File: config.mk
export PLATFORM = asap7
export DESIGN_NAME = puf_resp_sched
export DESIGN_NICKNAME = d
export VERILOG_FILES = /design/src/rtl/puf_sched_pkg.sv /design/src/rtl/puf_chal_buf.sv /design/src/rtl/puf_resp_sched.sv
export SDC_FILE = /design/constraint.sdc
export NUM_CORES = 1
export LEC_CHECK = 0
export ABC_AREA = 1
export BUFFER_PORTS_ARGS = -buffer_cell BUFx2_ASAP7_75t_R
export CORE_MARGIN = 0.5
export CORE_UTILIZATION = 35
export CORNER = TC
export CTS_CLUSTER_SIZE = 16
export DETAILED_ROUTE_END_ITERATION = 6
export GPL_TIMING_DRIVEN = 1
export MAX_ROUTING_LAYER = M5
export PLACE_DENSITY = 0.64
export SYNTH_ARGS = -nofsm -noshare
export SYNTH_HDL_FRONTEND = slang
export SYNTH_HIERARCHICAL = 1
export SYNTH_MINIMUM_KEEP_SIZE = 0
export SYNTH_SLANG_ARGS = --single-unit
File: constraint.sdc
# times in ps, capacitances in fF
create_clock -name clk -period 445 [get_ports clk]
set_clock_uncertainty 15 [all_clocks]
set_input_delay 22.25 -clock clk [delete_from_list [all_inputs] [get_ports clk]]
set_output_delay 22.25 -clock clk [all_outputs]
set_load 1 [all_outputs]
File: src/rtl/puf_sched_pkg.sv
// Shared definitions for the PUF response scheduler: state encoding, default
// parameter values and the width helpers used by the scheduler and its buffer.
package puf_sched_pkg;

  typedef enum logic [2:0] {
    S_IDLE,
    S_CLEAR,
    S_SETUP,
    S_EXEC,
    S_STORE,
    S_RESP
  } sched_state_t;

  localparam int unsigned DEF_MUX_LENGTH   = 16;
  localparam int unsigned DEF_NUM_CHAL     = 8;
  localparam int unsigned DEF_CNT_BIT_SIZE = 32;
  localparam int unsigned DEF_WDOG_LIMIT   = 1024;

  // Mux select width; a single-RO mux still needs a 1-bit select port.
  function automatic int unsigned sel_width(input int unsigned mux_length);
    return (mux_length <= 2) ? 1 : $clog2(mux_length);
  endfunction

  function automatic int unsigned ptr_width(input int unsigned depth);
    return (depth <= 2) ? 1 : $clog2(depth);
  endfunction

endpackage

File: src/rtl/puf_chal_buf.sv
// Challenge register file: NUM_CHAL words written in order through a write
// pointer, with a fill count and an asynchronous read port indexed by the FSM.
module puf_chal_buf
  import puf_sched_pkg::*;
#(
  parameter int unsigned NUM_CHAL = DEF_NUM_CHAL,
  parameter int unsigned WORD_W   = 8,
  localparam int unsigned IDX_W   = ptr_width(NUM_CHAL),
  localparam int unsigned CNT_W   = $clog2(NUM_CHAL + 1)
) (
  input  logic              clk,
  input  logic              rst_n,
  input  logic              push,
  input  logic [WORD_W-1:0] push_data,
  input  logic              clear,
  input  logic [IDX_W-1:0]  rd_idx,
  output logic [WORD_W-1:0] rd_data,
  output logic [CNT_W-1:0]  count,
  output logic              full
);

  logic [WORD_W-1:0] mem [NUM_CHAL];
  logic [IDX_W-1:0]  wr_ptr;

  assign full    = (count == CNT_W'(NUM_CHAL));
  assign rd_data = mem[rd_idx];

  // Reset wipes the stored words so an aborted batch leaves nothing behind.
  always_ff @(posedge clk) begin
    if (!rst_n) begin
      wr_ptr <= '0;
      count  <= '0;
      for (int i = 0; i < int'(NUM_CHAL); i++) begin
        mem[i] <= '0;
      end
    end else if (clear) begin
      wr_ptr <= '0;
      count  <= '0;
    end else if (push && !full) begin
      mem[wr_ptr] <= push_data;
      wr_ptr      <= wr_ptr + IDX_W'(1);
      count       <= count + CNT_W'(1);
    end
  end

endmodule

File: src/rtl/puf_resp_sched.sv
// PUF response scheduler: buffers challenges, runs one RO race per challenge and
// returns the packed response. Optional EXEC watchdog: PUF_RESP_SCHED_WDOG_EN.
module puf_resp_sched
  import puf_sched_pkg::*;
#(
  parameter int unsigned MUX_LENGTH   = DEF_MUX_LENGTH,
  parameter int unsigned NUM_CHAL     = DEF_NUM_CHAL,
  parameter int unsigned CNT_BIT_SIZE = DEF_CNT_BIT_SIZE,
  parameter int unsigned WDOG_LIMIT   = DEF_WDOG_LIMIT,
  localparam int unsigned SEL_W       = sel_width(MUX_LENGTH)
) (
  input  logic                    clk,
  input  logic                    rst_n,
  input  logic                    i_chal_valid,
  output logic                    o_chal_ready,
  input  logic [2*SEL_W-1:0]      i_chal_data,
  input  logic                    i_start,
  input  logic [CNT_BIT_SIZE-1:0] i_max_count,
  output logic [SEL_W-1:0]        o_sel_mux_0,
  output logic [SEL_W-1:0]        o_sel_mux_1,
  output logic [CNT_BIT_SIZE-1:0] o_max_count,
  output logic                    o_sft_rst,
  output logic                    o_exec_enable,
  input  logic                    i_exec_done,
  input  logic                    i_winner,
  output logic                    o_resp_valid,
  input  logic                    i_resp_ready,
  output logic [NUM_CHAL-1:0]     o_resp_data,
  output logic                    o_busy,
  output logic                    o_err,
  output logic                    o_timeout
);

  localparam int unsigned IDX_W = ptr_width(NUM_CHAL);
  localparam int unsigned CNT_W = $clog2(NUM_CHAL + 1);

  sched_state_t         state;
  logic [IDX_W-1:0]     idx;
  logic [NUM_CHAL-1:0]  resp;
  logic [2*SEL_W-1:0]   rd_data;
  logic [CNT_W-1:0]     buf_count;
  logic                 buf_full;
  logic                 chal_ready;
  logic                 push;
  logic                 start_ok;
  logic                 buf_clear;
  logic                 last_chal;
  logic                 wdog_expire;
  logic [SEL_W-1:0]     rd_sel0;
  logic [SEL_W-1:0]     rd_sel1;

  // Ready is gated by rst_n so it reads 0 while reset is held.
  assign chal_ready = rst_n && (state == S_IDLE) && !buf_full;
  assign push       = i_chal_valid && chal_ready;
  // A word arriving in the same cycle as start counts toward the batch.
  assign start_ok   = (state == S_IDLE) && i_start && ((buf_count != '0) || push);
  assign buf_clear  = (state == S_RESP) && i_resp_ready;
  assign last_chal  = ((CNT_W'(idx) + CNT_W'(1)) == buf_count);
  assign rd_sel0    = rd_data[SEL_W-1:0];
  assign rd_sel1    = rd_data[2*SEL_W-1:SEL_W];

  assign o_chal_ready = chal_ready;
  assign o_busy       = (state != S_IDLE);
  assign o_resp_data  = resp;

  puf_chal_buf #(
    .NUM_CHAL (NUM_CHAL),
    .WORD_W   (2*SEL_W)
  ) u_chal_buf (
    .clk       (clk),
    .rst_n     (rst_n),
    .push      (push),
    .push_data (i_chal_data),
    .clear     (buf_clear),
    .rd_idx    (idx),
    .rd_data   (rd_data),
    .count     (buf_count),
    .full      (buf_full)
  );

`ifdef PUF_RESP_SCHED_WDOG_EN
  localparam int unsigned WDOG_W = $clog2(WDOG_LIMIT + 1);

  logic [WDOG_W-1:0] wdog_cnt;
  logic              timeout;

  // Expiry fires on the WDOG_LIMIT-th EXEC cycle without a done from the datapath.
  assign wdog_expire = (state == S_EXEC) && !i_exec_done &&
                       (wdog_cnt == WDOG_W'(WDOG_LIMIT - 1));
  assign o_timeout   = timeout;

  always_ff @(posedge clk) begin
    if (!rst_n) begin
      wdog_cnt <= '0;
      timeout  <= 1'b0;
    end else begin
      if (state != S_EXEC) begin
        wdog_cnt <= '0;
      end else if (!i_exec_done && !wdog_expire) begin
        wdog_cnt <= wdog_cnt + WDOG_W'(1);
      end
      if (start_ok) begin
        timeout <= 1'b0;
      end else if (wdog_expire) begin
        timeout <= 1'b1;
      end
    end
  end
`else
  localparam int unsigned WDOG_LIMIT_UNUSED = WDOG_LIMIT;

  assign wdog_expire = 1'b0;
  assign o_timeout   = 1'b0;
`endif

  // Main sequencer; every datapath control output is a register written here.
  always_ff @(posedge clk) begin
    if (!rst_n) begin
      state         <= S_IDLE;
      idx           <= '0;
      resp          <= '0;
      o_sel_mux_0   <= '0;
      o_sel_mux_1   <= '0;
      o_max_count   <= '0;
      o_sft_rst     <= 1'b0;
      o_exec_enable <= 1'b0;
      o_resp_valid  <= 1'b0;
      o_err         <= 1'b0;
    end else begin
      case (state)
        S_IDLE: begin
          if (start_ok) begin
            o_max_count <= i_max_count;
            idx         <= '0;
            resp        <= '0;
            o_err       <= 1'b0;
            o_sft_rst   <= 1'b1;
            state       <= S_CLEAR;
          end
        end
        S_CLEAR: begin
          o_sft_rst <= 1'b0;
          state     <= S_SETUP;
        end
        S_SETUP: begin
          o_sel_mux_0 <= rd_sel0;
          o_sel_mux_1 <= rd_sel1;
          // Racing an RO against itself is meaningless: record 0 and flag it.
          if (rd_sel0 == rd_sel1) begin
            resp[idx] <= 1'b0;
            o_err     <= 1'b1;
            state     <= S_STORE;
          end else begin
            o_exec_enable <= 1'b1;
            state         <= S_EXEC;
          end
        end
        S_EXEC: begin
          if (i_exec_done) begin
            resp[idx]     <= i_winner;
            o_exec_enable <= 1'b0;
            state         <= S_STORE;
          end else if (wdog_expire) begin
            resp[idx]     <= 1'b0;
            o_exec_enable <= 1'b0;
            state         <= S_STORE;
          end
        end
        S_STORE: begin
          idx <= idx + IDX_W'(1);
          if (last_chal) begin
            o_resp_valid <= 1'b1;
            state        <= S_RESP;
          end else begin
            o_sft_rst <= 1'b1;
            state     <= S_CLEAR;
          end
        end
        S_RESP: begin
          if (i_resp_ready) begin
            o_resp_valid <= 1'b0;
            idx          <= '0;
            resp         <= '0;
            state        <= S_IDLE;
          end
        end
        default: begin
          state <= S_IDLE;
        end
      endcase
    end
  end

endmodule

# Word-level counts from Yosys, hierarchy flattened
# Memories as Yosys holds them, arrays and structs flattened. A register that Yosys moved wholly into a read port is not among the register bits.
# Cells that the tools add are included.
# classes
eq_ne	15
addsub	4
mux	38
bitwise	3
n_lt_le_gt_ge	2
n_reduce_logical	29
# op_table
cell	n
2-to-1 mux 8 bit	5
one-hot mux 8 bit (4 select lines)	1
2-to-1 mux 3 bit	9
one-hot mux 3 bit (6 select lines)	1
AND reduction 3 bit	6
2-to-1 mux 1 bit	15
!= test 2 bit, second input constant	7
one-hot mux 3 bit (3 select lines)	1
nonzero test 3 bit	3
bitwise AND 8 bit	1
bitwise mux 8 bit	1
== test 4 bit	2
logical AND 1 bit	8
inverter 8 bit	1
nonzero test 4 bit	2
OR reduction 8 bit	1
adder 3 x 1 -> 3 bit, second input constant	2
== test 3 x 2 -> 1 bit, second input constant	2
== test 3 bit, second input constant	2
one-hot mux 1 bit (2 select lines)	3
nonzero test 2 bit	3
AND reduction 5 bit	1
adder 3 x 1 -> 4 bit, second input constant	1
adder 4 x 1 -> 4 bit, second input constant	1
12 further kinds	12
# word_totals
elab_cells	104
memories	1
register_bits	65
out_inout_bits	55
ramBits	64
# memory_table
memory	depth	word_bits	rd	rd_ports_with_merged_regs	wr	line	rtl
u_chal_buf.mem	8	8	1	1	8	puf_chal_buf.sv:22	logic [WORD_W-1:0] mem [NUM_CHAL];

# Logic depth before layout (Yosys ltp)
# Gate-level depths: netlist of the first run.
# logic_depth
depth_word	11
mapped_depth	16

# Modules after synthesis
# The synthesis of the first run kept the hierarchy.
# by_module_without_submodules
module	cells_per_inst	area_each_um2	seq_area_each_um2	instances
puf_chal_buf	384	57.912	20.704	1
puf_resp_sched	376	47.356	16.913	1

# Least setup slack after synthesis of the first run
# No wires, ideal clock.
# synth_timing
kind	reg-to-reg
start	register idx[1]
end	register resp[0] (netlist: o_resp_data[0])
stages_incl_launch_ff	15
slack_ps	-7.2
t_required_ps	408.5
setup_ps	21.5
t_arrival_ps	415.8
cell_sequence	DFFHQNx1 > INVx1 > BUFx2 > INVx1 > BUFx2 > AO21x1 > AOI21x1 > OAI21x1 > NAND2x1 > XOR2x2 > NOR2x1 > AOI21x1 > NOR3x1 > NAND3x1 > AOI21x1
# synth_via
elab_chain_len	8
word_cells_on_any_way	11
cone_classes	order compare: 2; mux: 6; bitwise: 2; reduce/logical: 1
# synth_lines
element	line	rtl
start, declared	puf_resp_sched.sv:38	logic [IDX_W-1:0] idx;
start signal, assigned	puf_resp_sched.sv:170	idx <= idx + IDX_W'(1);
< comparator 3 x 4 -> 1 bit or >= comparator 3 x 1 -> 1 bit (tied branches)	-	
logical AND 1 bit	-	
2-to-1 mux 1 bit	-	
demux 1 bit (select 3 bit) (*)	-	
inverter 8 bit (no source line)	-	
bitwise AND 8 bit (no source line)	-	
2-to-1 mux 8 bit	puf_resp_sched.sv:149	if (rd_sel0 == rd_sel1) begin
one-hot mux 8 bit (4 select lines) (*)	puf_resp_sched.sv:130	case (state)
end signal, assigned by index	puf_resp_sched.sv:160	resp[idx] <= i_winner;
end, declared	puf_resp_sched.sv:39	logic [NUM_CHAL-1:0] resp;
# Every way passes the cells marked *; elsewhere a longest branch is shown, timed or not. The select of a mux whose other input is x is not followed.
# A chain may end at the register's enable or synchronous reset.

# Worst setup path in the final report of the first run
# layout_timing
start	register idx[0]
end	register resp[2] (netlist: o_resp_data[2])
# Same word-level chain as after synthesis.

==> results list, run 1 <==
* M3 WL: roughly 1000 µm
- The finished layout holds about 1100 standard cells, fillers aside.
* Root Buffer: BUFx4_ASAP7_75t_R
- Measured slew at the worst slew-check pin: between 200 and 250 ps
* Clock Sinks: 129
- The worst-case IR drop observed on VDD is between 3 and 4 mV.
- Setup-failing EPs final: 0
- In this run the power density over the cells is 10600 nW/µm².
- Number of rows in the core area: 64
- TritonCTS clock tree: built
- The worst setup path is captured at a register.
* Final Cycle Share: between 90 and 100%
- Maximum number of pins on one net before global-route repair: 55
- Global-route wire length before repair: roughly 3500 µm
* Routed wire length: approximately 2200 µm
- The flow ran to the end, and the final reports show no timing, DRC or antenna violations.
- Sum Neg Setup Slack: 0 ps
* Critical path type: reg -> reg
* Mean cell area of the mapped netlist: ~0.14 µm²
- Biggest fanout along the worst timing path: 32
- The congestion estimate from routability-driven global placement came to roughly 0.61.
* Via count normalized by instance count: between 6 and 7
- Synthesis produced 760 cells.
* Count of buffers inserted at the top-level ports: 100
- The die is between 15 and 20 µm wide.
* Die Span Y: 18.3 µm
- DIE AREA: ~340 µm²
- The area growth from synthesis to layout is 22.7%.
- Clock latency on the worst-skew pair: between 80 and 90 ps
- Unrepaired setup endpoints after global routing: false
- Placement-stage cell area: 112 µm²
- Fraction of layout cells with a size suffix above 1: a little over a third
* Synthesized netlist net count: around 810
- Total CTS buffers: 17
- Sort of element at the start of the critical path: register
- Post-route cell area: approximately 130 µm²
- After clock tree synthesis, the clock-pin slew on the worst setup and hold paths is ~16 ps.
- Once placement completed, the tool counted placed cells totaling between 900 and 1000.
- The design draws around 1.4 mW.
- Overall overflow remaining after global route: 0
- Post-DRT Antenna Nets: 0
* Total iterations of the first detailed-routing run: 4
- For this run, the top clock speed supported by timing is 2.42 GHz.
* Fill cell count: roughly 1400
- The tightest min-delay check is of the in -> reg type.
- Placeable core region: between 200 and 300 µm²
* Routed length on M2: 926 µm
- The worst path in the final design needs a cycle of 414 ps, including I/O delays and setup.
* Proportion of netlist area held by the largest area contributor: 35.7%
- Static leakage power: ~120 nW
* Number of top-level pins: approximately 100
* Residual DRC: 0
- Final max-slew violation count: 0
* Biggest area consumer among synthesized cells: DFFHQNx1_ASAP7_75t_R
- DRC marker count from the first detailed-route iteration: 120
- Sequential area share after synthesis: between 30 and 40%
* Buffer levels on the longest clock path: 2
- The cell area that synthesis handed to floorplanning was ~110 µm².
- In the global route stage, overall resource usage came out at about a tenth.
- The detailed router placed around 7400 vias in this run.
* Ant diodes: 0
- Starting density of the core: between 30% and 40%
- In the detailed route, the total length drawn on M4 is 163 µm.
- Synth Warn #: 33
- Dividing the detail-routed wire length by the instance count gives between 1.5 and 2 µm.
- Clock H-tree levels: 4
- At the worst endpoint, the required time is 493 ps.
- Number of violations of the max-capacitance limit: 0
- Dpl hpwl: approximately 1400 µm
- Number of synthesized register bits: between 100 and 150
- Vias in the first global route: about 7100
* Number of unique standard cell types used by synthesis: 31
* Data arrival time of the worst path: about 460 ps
- Final net count: 1045
- Sorting the synthesized cells by area gives the leading types as DFFHQNx1_ASAP7_75t_R (36%), OAI21x1_ASAP7_75t_R (16%), NAND3x1_ASAP7_75t_R (12%).
- Max-Slew Margin vs Limit: a little over a third
* Fin. Hold Viols: 0
==> cells in the final DEF (no fill, tap or decap), drive strengths merged, types with 3 or more instances in the layout <==
cell / count
NAND3: 80
AOI21: 87
OA21: 25
NOR3: 3
NAND2: 32
AO21: 43
BUF: 295
XNOR2: 4
DFFHQN: 129
OR3: 10
NOR2: 25
XOR2: 7
AND3: 18
INV: 103
OAI21: 143
==> synthesized netlist by cell type <==
cell type,instances
AOI211x1_ASAP7_75t_R,1
AO21x1_ASAP7_75t_R,43
BUFx12f_ASAP7_75t_R,10
TIELOx1_ASAP7_75t_R,1
BUFx3_ASAP7_75t_R,13
NOR2x1_ASAP7_75t_R,23
NAND3x1_ASAP7_75t_R,79
BUFx2_ASAP7_75t_R,22
AOI21x1_ASAP7_75t_R,87
NOR3x1_ASAP7_75t_R,2
OR2x2_ASAP7_75t_R,1
NOR3x2_ASAP7_75t_R,1
OA21x2_ASAP7_75t_R,25
INVx2_ASAP7_75t_R,4
NAND2x1_ASAP7_75t_R,30
INVx1_ASAP7_75t_R,89
INVx4_ASAP7_75t_R,1
BUFx8_ASAP7_75t_R,1
NAND3x2_ASAP7_75t_R,1
OAI21x1_ASAP7_75t_R,143
OR4x1_ASAP7_75t_R,1
AND2x2_ASAP7_75t_R,1
NOR2x2_ASAP7_75t_R,2
XNOR2x2_ASAP7_75t_R,4
OR3x1_ASAP7_75t_R,10
BUFx4f_ASAP7_75t_R,2
AND3x1_ASAP7_75t_R,18
NAND2x2_ASAP7_75t_R,2
XOR2x2_ASAP7_75t_R,7
DFFHQNx1_ASAP7_75t_R,129
BUFx6f_ASAP7_75t_R,7
==> sequential cells by signal, summed over array words and instances (netlist names) <==
register / cells
u_chal_buf/mem: 64
u_chal_buf/count: 4
o_sel_mux_0: 4
idx: 3
o_err: 1
o_resp_data: 8
state: 3
o_resp_valid: 1
o_max_count: 32
o_sel_mux_1: 4
u_chal_buf/wr_ptr: 3
o_sft_rst: 1
o_exec_enable: 1
==> power breakdown <==
part | internal, mW | switching (mW)
clock | 0.240 | 0.162
combinational | 0.209 | 0.305
sequential | 0.416 | 0.0315
==> area by class of cell <==
type / instances / area (µm²) / share of cell area, %
multi-input combinational: 481 / 56.9 / 44.0
tie: 1 / 0.0437 / 0.0339
clock buffer: 21 / 4.75 / 3.68
timing repair buffer: 274 / 20.7 / 16.0
clock inverter: 10 / 1.25 / 0.971
tap: 128 / 3.73 / 2.89
sequential: 129 / 37.6 / 29.1
inverter: 94 / 4.21 / 3.26
==> through the flow <==
stage	worst slack (ps)	util (%)	hold slack, ps
after floorplan	10.2	-	13.6
after global placement	60.4	37.5	33.5
after detailed placement	57.2	37.5	33.9
after CTS	47.6	43.3	3.28
after global routing	23.8	43.3	2.82
final	31.0	43.3	3.49
==> per-layer routing <==
metal  track usage [%]  part of all wire, %  vias to the layer above
M3                15.6                   48                      315
M1                   -                    -                     3024
M5                1.67                  1.4                        0
M4                2.26                  7.6                       41
M2                19.8                   43                     4053
M7                   -                    0                        -
M6                   -                    0                        0
==> critical path, cell delays in order, from the launching register on <==
cell	delay, ps
DFFHQNx1_ASAP7_75t_R	53
INVx1_ASAP7_75t_R	20
INVx1_ASAP7_75t_R	14
BUFx6f_ASAP7_75t_R	28
AO21x1_ASAP7_75t_R	38
AOI21x1_ASAP7_75t_R	17
OAI21x1_ASAP7_75t_R	14
NAND2x1_ASAP7_75t_R	24
XNOR2x2_ASAP7_75t_R	42
NAND2x1_ASAP7_75t_R	13
OAI21x1_ASAP7_75t_R	20
NAND3x2_ASAP7_75t_R	41
OAI21x1_ASAP7_75t_R	18
AOI21x1_ASAP7_75t_R	14
==> cell families after synthesis <==
family,Yosys count,share of synthesized area (%)
xor+xnor,11,1.68
compound gates,299,31.6
buf+inv,149,10.5
other cells,1,0.0416
simple gates,171,20.4
flops,129,35.7
==> final timing paths <==
kind,start,cells past startpoint,slack (ps),endpoint
hold / removal,rst_n,3,3,state[1]
setup / recovery,idx[0],13,31,o_resp_data[2]
hold reg to reg,u_chal_buf/mem[4][5],1,36,u_chal_buf/mem[4][5]
setup reg to reg,idx[0],13,31,o_resp_data[2]
==> repair_timing <==
item	4_1_cts	5_1_grt
hold endpoints to repair	111	0
hold buffers	155	0
gates resized for setup	0	0
setup buffers	0	0
(Power assumes the default switching activity.)
==> run 2, diff against run 1 <==
--- a/config.mk
+++ b/config.mk
@@ -7,6 +7,7 @@
 export LEC_CHECK = 0
 export ABC_AREA = 1
 export BUFFER_PORTS_ARGS = -buffer_cell BUFx2_ASAP7_75t_R
+export CORE_ASPECT_RATIO = 1.75
 export CORE_MARGIN = 0.5
 export CORE_UTILIZATION = 35
 export CORNER = TC
==> results list, run 2 (synthesis gave the netlist of run 1 again) <==
- Type of the worst min-delay path: in -> reg
* Critical path type: reg -> reg
* Die Span Y: 23.9 µm (+31%)
- The die area was 338 µm² (+0.40%).
- Final Cycle Share: 93.3% (+0.31 points)
- The net switching power was 0.508 mW (+1.8%).
- Endpoint of the worst-slack reg-to-reg timing path: o_max_count[13]
- The maximum resistive drop on vdd came to 3.80 mV (+26%).
- The number of I/O pins came to 102 (unchanged).
- The power share of the clock group is 33.8% (+4.3 points).
- The logic depth of the worst register-to-register path is 12 (-1).
* Measured slew at the worst slew-check pin: 199 ps (-7.60 ps)
* Average routed wire per standard cell: 1.83 µm (-3.2%)
- The reg-to-reg setup timing slack is 30 ps (about the same).
* All-Layer GR Usage: 10.5% (about the same)
- The library cells used most frequently in the layout, excluding fill and tap cells, are BUFx2_ASAP7_75t_R (251), OAI21x1_ASAP7_75t_R (143), DFFHQNx1_ASAP7_75t_R (129).
- Fin. Hold Viols: 0 (unchanged)
* Outcome: completed
* Overall overflow remaining after global route: 0 (unchanged)
* Starting density of the core: 35.5% (+0.26 points)
* Root Buffer: BUFx8_ASAP7_75t_R
* Detailed-route via count: 7282 (-2.0%)
- The number of antenna-violating nets in the routed design was 0 (unchanged).
- Relative area change from synthesis to final layout: 24.9%
- The final RePlAce weighted congestion was 0.557 (-8.3%).
- The worst-case headroom to the max-slew limit was 37.9% (+2.4 points).
- TritonCTS clock tree: built
- Number of violations of the max-capacitance limit: 0 (unchanged)
- The maximum clock rate came to 2.41 GHz (-0.33%).
- The clock input transition at the sequential cells of the worst setup and hold paths is 12 ps (-3 ps).
* Final net count: 1040 (-0.48%)
* Vias in the first global route: 7109 (+0.72%)
- The time the final worst path needs with I/O delays and setup was 415 ps (+1.36 ps).
- The clock latency at the later pin of the worst-skew pair was 80 ps (-5 ps).
- The worst setup path is captured at a register.
- Library cell contributing the largest single delay on the critical path: OAI21x1_ASAP7_75t_R
* Total iterations of the first detailed-routing run: 4 (unchanged)
* Floorplan die width: 14.1 µm (-23%)
- Number of setup buffers added after CTS: 0 (unchanged)
- The largest incremental delay on the critical path is 73 ps (+20 ps).
- The average vias per placed instance is 6.20 (-5.0%).
- Count of buffers inserted at the top-level ports: 100 (unchanged)
- Static leakage power: 120 nW (+2.1%)
* Data required time at the worst endpoint: 494 ps (about the same)
- Crit path buf inv count: 5 (+2)
* Ant diodes: 0 (unchanged)
* Biggest fanout along the worst timing path: 16 (-50%)
- Routed wire length: 2150 µm (-0.14%)
* Clock Sinks: 129 (unchanged)
* Sort of element at the start of the critical path: register
- Max reg flops: 64 (unchanged)
* Number of rows in the core area: 84 (+31%)
* Global-route wire length before repair: 3480 µm (-2.0%)
* Register bank with the most flops: u_chal_buf/mem
* Share of the core filled with cells in the final layout: 44.3% (+1.1 points)
- The data arrival time of the critical path is 464 ps (+2 ps).
* Critical-path cell list: INVx4 > NAND2x1 > NOR2x1 > INVx1 > NAND2x1 > NOR3x2 > OAI21x1 > BUFx6f > OAI21x1 > BUFx2 > AOI21x1 > BUFx2
* Setup-failing EPs final: 0 (unchanged)
- The proportion of layout cells with a drive suffix above 1 was 35.0% (-0.26 points).
- DRC marker count from the first detailed-route iteration: 63 (-48%)
* Proportion of total power due to net switching: 34.9% (-1.7 points)
- Pwr dens: 11100 nW/µm² (+5.0%)
- The sum of negative setup slack came to 0 ps (unchanged).
* Worst reg2reg path startpoint: u_chal_buf/count[3]
* Top Family by Delay on Critical Path: buffers and inverters
- The final-report max-slew violation count was 0 (unchanged).
- CP endpoint: o_max_count[13]
- The pin count of the biggest net entering global routing is 55 (unchanged).
- Clock H-tree levels: 4 (unchanged)
* Commonest non-fill, non-tap cell in the layout: BUFx2_ASAP7_75t_R
* Cell count along the critical path: 12 (-1)
- Unrepaired setup endpoints after global routing: false
- Critical path startpoint: u_chal_buf/count[3]
- Dpl hpwl: 1540 µm (+6.7%)
* Proportion of power drawn by combinational gates: 35.4% (-2.3 points)
- The internal cell power is 0.949 mW (+9.7%).
* Portion of total power attributed to sequential cells: 30.8% (-2.0 points)
- The standard cell core area was 296 µm² (-0.74%).
- Residual DRC: 0 (unchanged)
- Total CTS buffers: 17 (unchanged)
- The number of buffers on the longest clock path came to 2 (unchanged).
## run 2: cell count changes in the layout (fill, tap and decap cells not counted), moves of 2 or more
cell                 before  now
INVx6_ASAP7_75t_R         5    2
BUFx10_ASAP7_75t_R       18    3
INVx5_ASAP7_75t_R         2    4
BUFx16f_ASAP7_75t_R       0   16
BUFx24_ASAP7_75t_R        3    1
BUFx6f_ASAP7_75t_R        4    9
BUFx2_ASAP7_75t_R       256  251
## run 2: how the worst min path moves through the flow
stage | startpoint | to | slack (ps) | depth (start not counted)
global route | i_max_count[19] | o_max_count[19] | 5 | 6
detailed placement | i_max_count[20] | o_max_count[20] | 34 | 3
finish | i_start | o_sft_rst | 4 | 4
floorplan | i_max_count[21] | o_max_count[21] | 14 | 2
global placement | i_max_count[23] | o_max_count[23] | 33 | 3
CTS | i_max_count[19] | o_max_count[19] | 0.1 | 6
## run 2: timing repair
item                                   CTS  global route
gates resized for setup                  0             0
endpoints found under the hold margin   99             0
hold buffers                           148             0
## run 2: worst reg2reg max path: cells and delay by family (launching register included)
kind | cells | stage delay, ps
buffers and inverters | 5 | 136
and+or+nand+nor | 4 | 76
AOI/OAI and AO/OA | 3 | 101
DFF | 1 | 72
## run 2: power by group through the flow
stage	sequential, mW	combinational, mW	clock, mW
final	0.450	0.515	0.493
after global routing	0.451	0.541	0.508
after CTS	0.449	0.517	0.498
after detailed placement	0.459	0.475	0
after global placement	0.458	0.473	0
after floorplan	0.448	0.416	0
## run 2: layout make-up
| type | instances | area (µm²) |
|---|---|---|
| flip-flops and latches | 129 | 37.6 |
| tie cells | 1 | 0.0437 |
| inverters | 94 | 4.21 |
| repair buffers | 269 | 20.4 |
| well taps | 168 | 4.90 |
| multi-input cells | 481 | 56.9 |
| clock inverters | 8 | 0.787 |
| fillers | 1431 | 165 |
| clock buffers | 24 | 6.58 |
## run 2: metrics by stage
stage | worst slack, ps | total power [mW] | hold WS (ps) | std cells | area (µm²)
floorplan | 10.2 | 0.865 | 13.6 | 760 | 106
global placement | 49.0 | 0.932 | 33.4 | 994 | 113
detailed placement | 46.1 | 0.934 | 33.8 | 994 | 113
CTS | 29.9 | 1.46 | 0.119 | 1174 | 131
global route | 14.0 | 1.50 | 4.63 | 1174 | 131
finish | 29.6 | 1.46 | 4.40 | 1174 | 131
## run 2: layer usage
metal	wire length [µm]	vias to the layer above	track usage [%]	part of all wire [%]
M1	-	3015	-	-
M2	736	3982	14.9	34
M3	1240	238	19.2	58
M4	128	47	2.06	5.9
M5	48	0	2.40	2.2
M6	0	0	-	0
M7	0	-	-	0
==> run 3, diff against run 2 <==
--- a/config.mk
+++ b/config.mk
@@ -11,9 +11,10 @@
 export CORE_MARGIN = 0.5
 export CORE_UTILIZATION = 35
 export CORNER = TC
+export CTS_CLUSTER_DIAMETER = 15
 export CTS_CLUSTER_SIZE = 16
 export DETAILED_ROUTE_END_ITERATION = 6
-export GPL_TIMING_DRIVEN = 1
+export GPL_TIMING_DRIVEN = 0
 export MAX_ROUTING_LAYER = M5
 export PLACE_DENSITY = 0.64
 export SYNTH_ARGS = -nofsm -noshare
==> results list, run 3 (synthesis gave the netlist of run 1 again) <==
* Outcome: completed
* Die Span Y: 23.9 µm (unchanged)
- STA classifies the critical path startpoint as a register.
- The total chip power is 1.52 mW (+4.2%).
- Setup repair after global routing left no endpoint under its margin.
- Data required time at the worst endpoint: 492 ps (-2 ps)
* Global-route wire length before repair: 3700 µm (+6.5%)
- Commonest cells after routing, fill and taps aside: BUFx2_ASAP7_75t_R (259), OAI21x1_ASAP7_75t_R (143), DFFHQNx1_ASAP7_75t_R (129)
* Tightest hold margin: 0.745 ps (-3.66 ps)
- The pre-CTS setup slack was -57.0 ps (-103 ps).
- Starting density of the core: 35.5% (unchanged)
- Root Buffer: BUFx8_ASAP7_75t_R
* M2 layer usage reported by global route: 16.2% (+1.3 points)
- The count of input and output buffers is 91 (-9.0%).
- The slew at the pin with the worst max-slew slack was 111 ps (-87.7 ps).
- The sum of negative setup slack came to 0 ps (unchanged).
* Average routed wire per standard cell: 1.94 µm (+5.7%)
* Biggest fanout along the worst timing path: 13 (-3)
- The number of buffers on the longest clock path is 2 (unchanged).
- Static leakage power: 130 nW (+8.8%)
- Ranked by flip-flop count, first place goes to u_chal_buf/mem.
* Routed wire length: 2330 µm (+8.3%)
* Data arrival time of the worst path: 471 ps (+6 ps)
- The power density of the placed cells is 11100 nW/µm² (+0.12%).
- Max reg flops: 64 (unchanged)
* Type of the worst min-delay path: in -> reg
- The number of levels the H-tree was split into was 4 (unchanged).
- Final critical-path required period: 424 ps (+8.51 ps)
- Clock input transition at the sequential cells of the worst setup and hold paths: 13 ps (about the same)
- The number of failing setup endpoints in the final timing report is 0 (unchanged).
* DIE AREA: 338 µm² (unchanged)
- The worst-case headroom to the max-slew limit came to 65.3% (+27 points).
- The sink count of the clock tree is 129 (unchanged).
- Ant diodes: 0 (unchanged)
- The number of buffers created by CTS is 17 (unchanged).
* Vias in the first global route: 7376 (+3.8%)
- The clock latency at the later pin of the worst-skew pair was 80 ps (about the same).
- The detailed router's first-iteration violation count came to 54 (-14%).
- Final weighted congestion of routability-driven global placement: 0.601 (+7.9%)
* Setup slack after layout: 21.1 ps (-8.51 ps)
- The M3 track demand over resource in global routing came to 21.3% (+2.2 points).
* Dpl hpwl: 1730 µm (+13%)
- The final-report max-slew violation count came to 0 (unchanged).
- Via count normalized by instance count: 6.18 (-0.39%)
- Post-DRT Antenna Nets: 0 (unchanged)
- Maximum vdd ir drop: 3.77 mV (-0.95%)
- The library cell used most frequently in the layout, excluding fill and tap cells, is BUFx2_ASAP7_75t_R.
* Residual DRC: 0 (unchanged)
- By startpoint and endpoint, the worst setup path is classified as reg -> reg.
* Placement-stage cell area: 117 µm² (+3.3%)
- TritonCTS clock tree: built
- Fraction of layout cells with a size suffix above 1: 37.4% (+2.4 points)
- Placeable core region: 296 µm² (unchanged)
* Floorplan die width: 14.1 µm (unchanged)
- The number of I/O pins came to 102 (unchanged).
- All-Layer GR Usage: 11.4% (+0.90 points)
- Post-route cell area: 137 µm² (+4.0%)
- The area growth from synthesis to layout is 29.9%.
- Final net count: 1070 (+2.9%)
- Number of violations of the max-capacitance limit: 0 (unchanged)
- The maximum clock rate came to 2.36 GHz (-2.0%).
- In this run the most used layer during global routing was M3.
- Detailed-route via count: 7433 (+2.1%)
- The count of final hold-check violations was 0 (unchanged).
- Fraction of M4 tracks used by global routing: 2.02% (-0.036 points)
* Maximum number of pins on one net before global-route repair: 17 (-69%)
- Overall overflow remaining after global route: 0 (unchanged)
* Final Cycle Share: 95.3% (+1.9 points)
- The count of TritonRoute iterations in the first routing pass is 3 (-1).
* Endpoint type of the worst setup path: register
* Number of rows in the core area: 84 (unchanged)
## run 3: cell types whose count changed in the layout (fill, tap and decap cells not counted)
cell	change
BUFx6f_ASAP7_75t_R	-1
BUFx4f_ASAP7_75t_R	+3
BUFx3_ASAP7_75t_R	+6
INVx5_ASAP7_75t_R	-1
INVx3_ASAP7_75t_R	+2
BUFx24_ASAP7_75t_R	+2
BUFx2_ASAP7_75t_R	+8
CKINVDCx6p67_ASAP7_75t_R	+1
INVx1_ASAP7_75t_R	-6
BUFx10_ASAP7_75t_R	-2
INVx2_ASAP7_75t_R	+5
BUFx12f_ASAP7_75t_R	+10
CKINVDCx5p33_ASAP7_75t_R	+1
BUFx8_ASAP7_75t_R	+1
## run 3: what timing repair did
item	in CTS	in global routing
pin swaps	5	2
resized for setup	12	2
hold endpoints to repair	110	0
setup buffers	2	0
cloned	0	0
setup endpoints to repair	13	8
hold buffers	153	0
## run 3: worst paths after layout
kind	from	endpoint	slack [ps]	cells after the start
min reg2reg	u_chal_buf/mem[0][2]	u_chal_buf/mem[0][2]	36	1
max reg2reg	idx[1]	o_resp_data[6]	21	13
max	idx[1]	o_resp_data[6]	21	13
min	i_max_count[3]	o_max_count[3]	0.7	6
## run 3: metal layers
layer / vias to the layer above / wire, µm
M2: 4074 / 780
M6: 0 / 0
M5: 0 / 42
M3: 238 / 1390
M4: 47 / 124
M7: - / 0
M1: 3074 / -
## run 3: area by class of cell
cell class / count / area, µm²
Tap cell: 168 / 4.90
Tie cell: 1 / 0.0437
Fill cell: 1476 / 160
Clock buffer: 21 / 6.82
Buffer: 53 / 6.81
Multi-Input combinational cell: 481 / 56.9
Clock inverter: 10 / 1.43
Sequential cell: 129 / 37.6
Timing Repair Buffer: 246 / 18.0
Inverter: 94 / 4.32
## run 3: report_power, final
part	internal, mW	switching (mW)	leakage [nW]
combinational	0.228	0.325	90.0
sequential	0.418	0.0227	28.4
clock	0.343	0.181	12.1
total	0.989	0.529	130
## run 3: per-stage QoR
| step | cells | util, % |
|---|---|---|
| finish | 1203 | 46.1 |
| global route | 1203 | 46.1 |
| CTS | 1204 | 46.2 |
| detailed placement | 1019 | 39.5 |
| global placement | 1019 | 39.5 |
| floorplan | 760 | - |
## run 3: critical path: stages (launching register included)
cell	delay, ps
DFFHQNx1_ASAP7_75t_R	60
INVx3_ASAP7_75t_R	29
INVx2_ASAP7_75t_R	25
BUFx3_ASAP7_75t_R	34
AO21x1_ASAP7_75t_R	29
AOI21x1_ASAP7_75t_R	18
OAI21x1_ASAP7_75t_R	13
NAND2x1_ASAP7_75t_R	24
XNOR2x2_ASAP7_75t_R	41
NAND2x1_ASAP7_75t_R	14
OAI21x1_ASAP7_75t_R	21
NAND3x2_ASAP7_75t_R	37
OAI21x1_ASAP7_75t_R	18
AOI21x1_ASAP7_75t_R	13
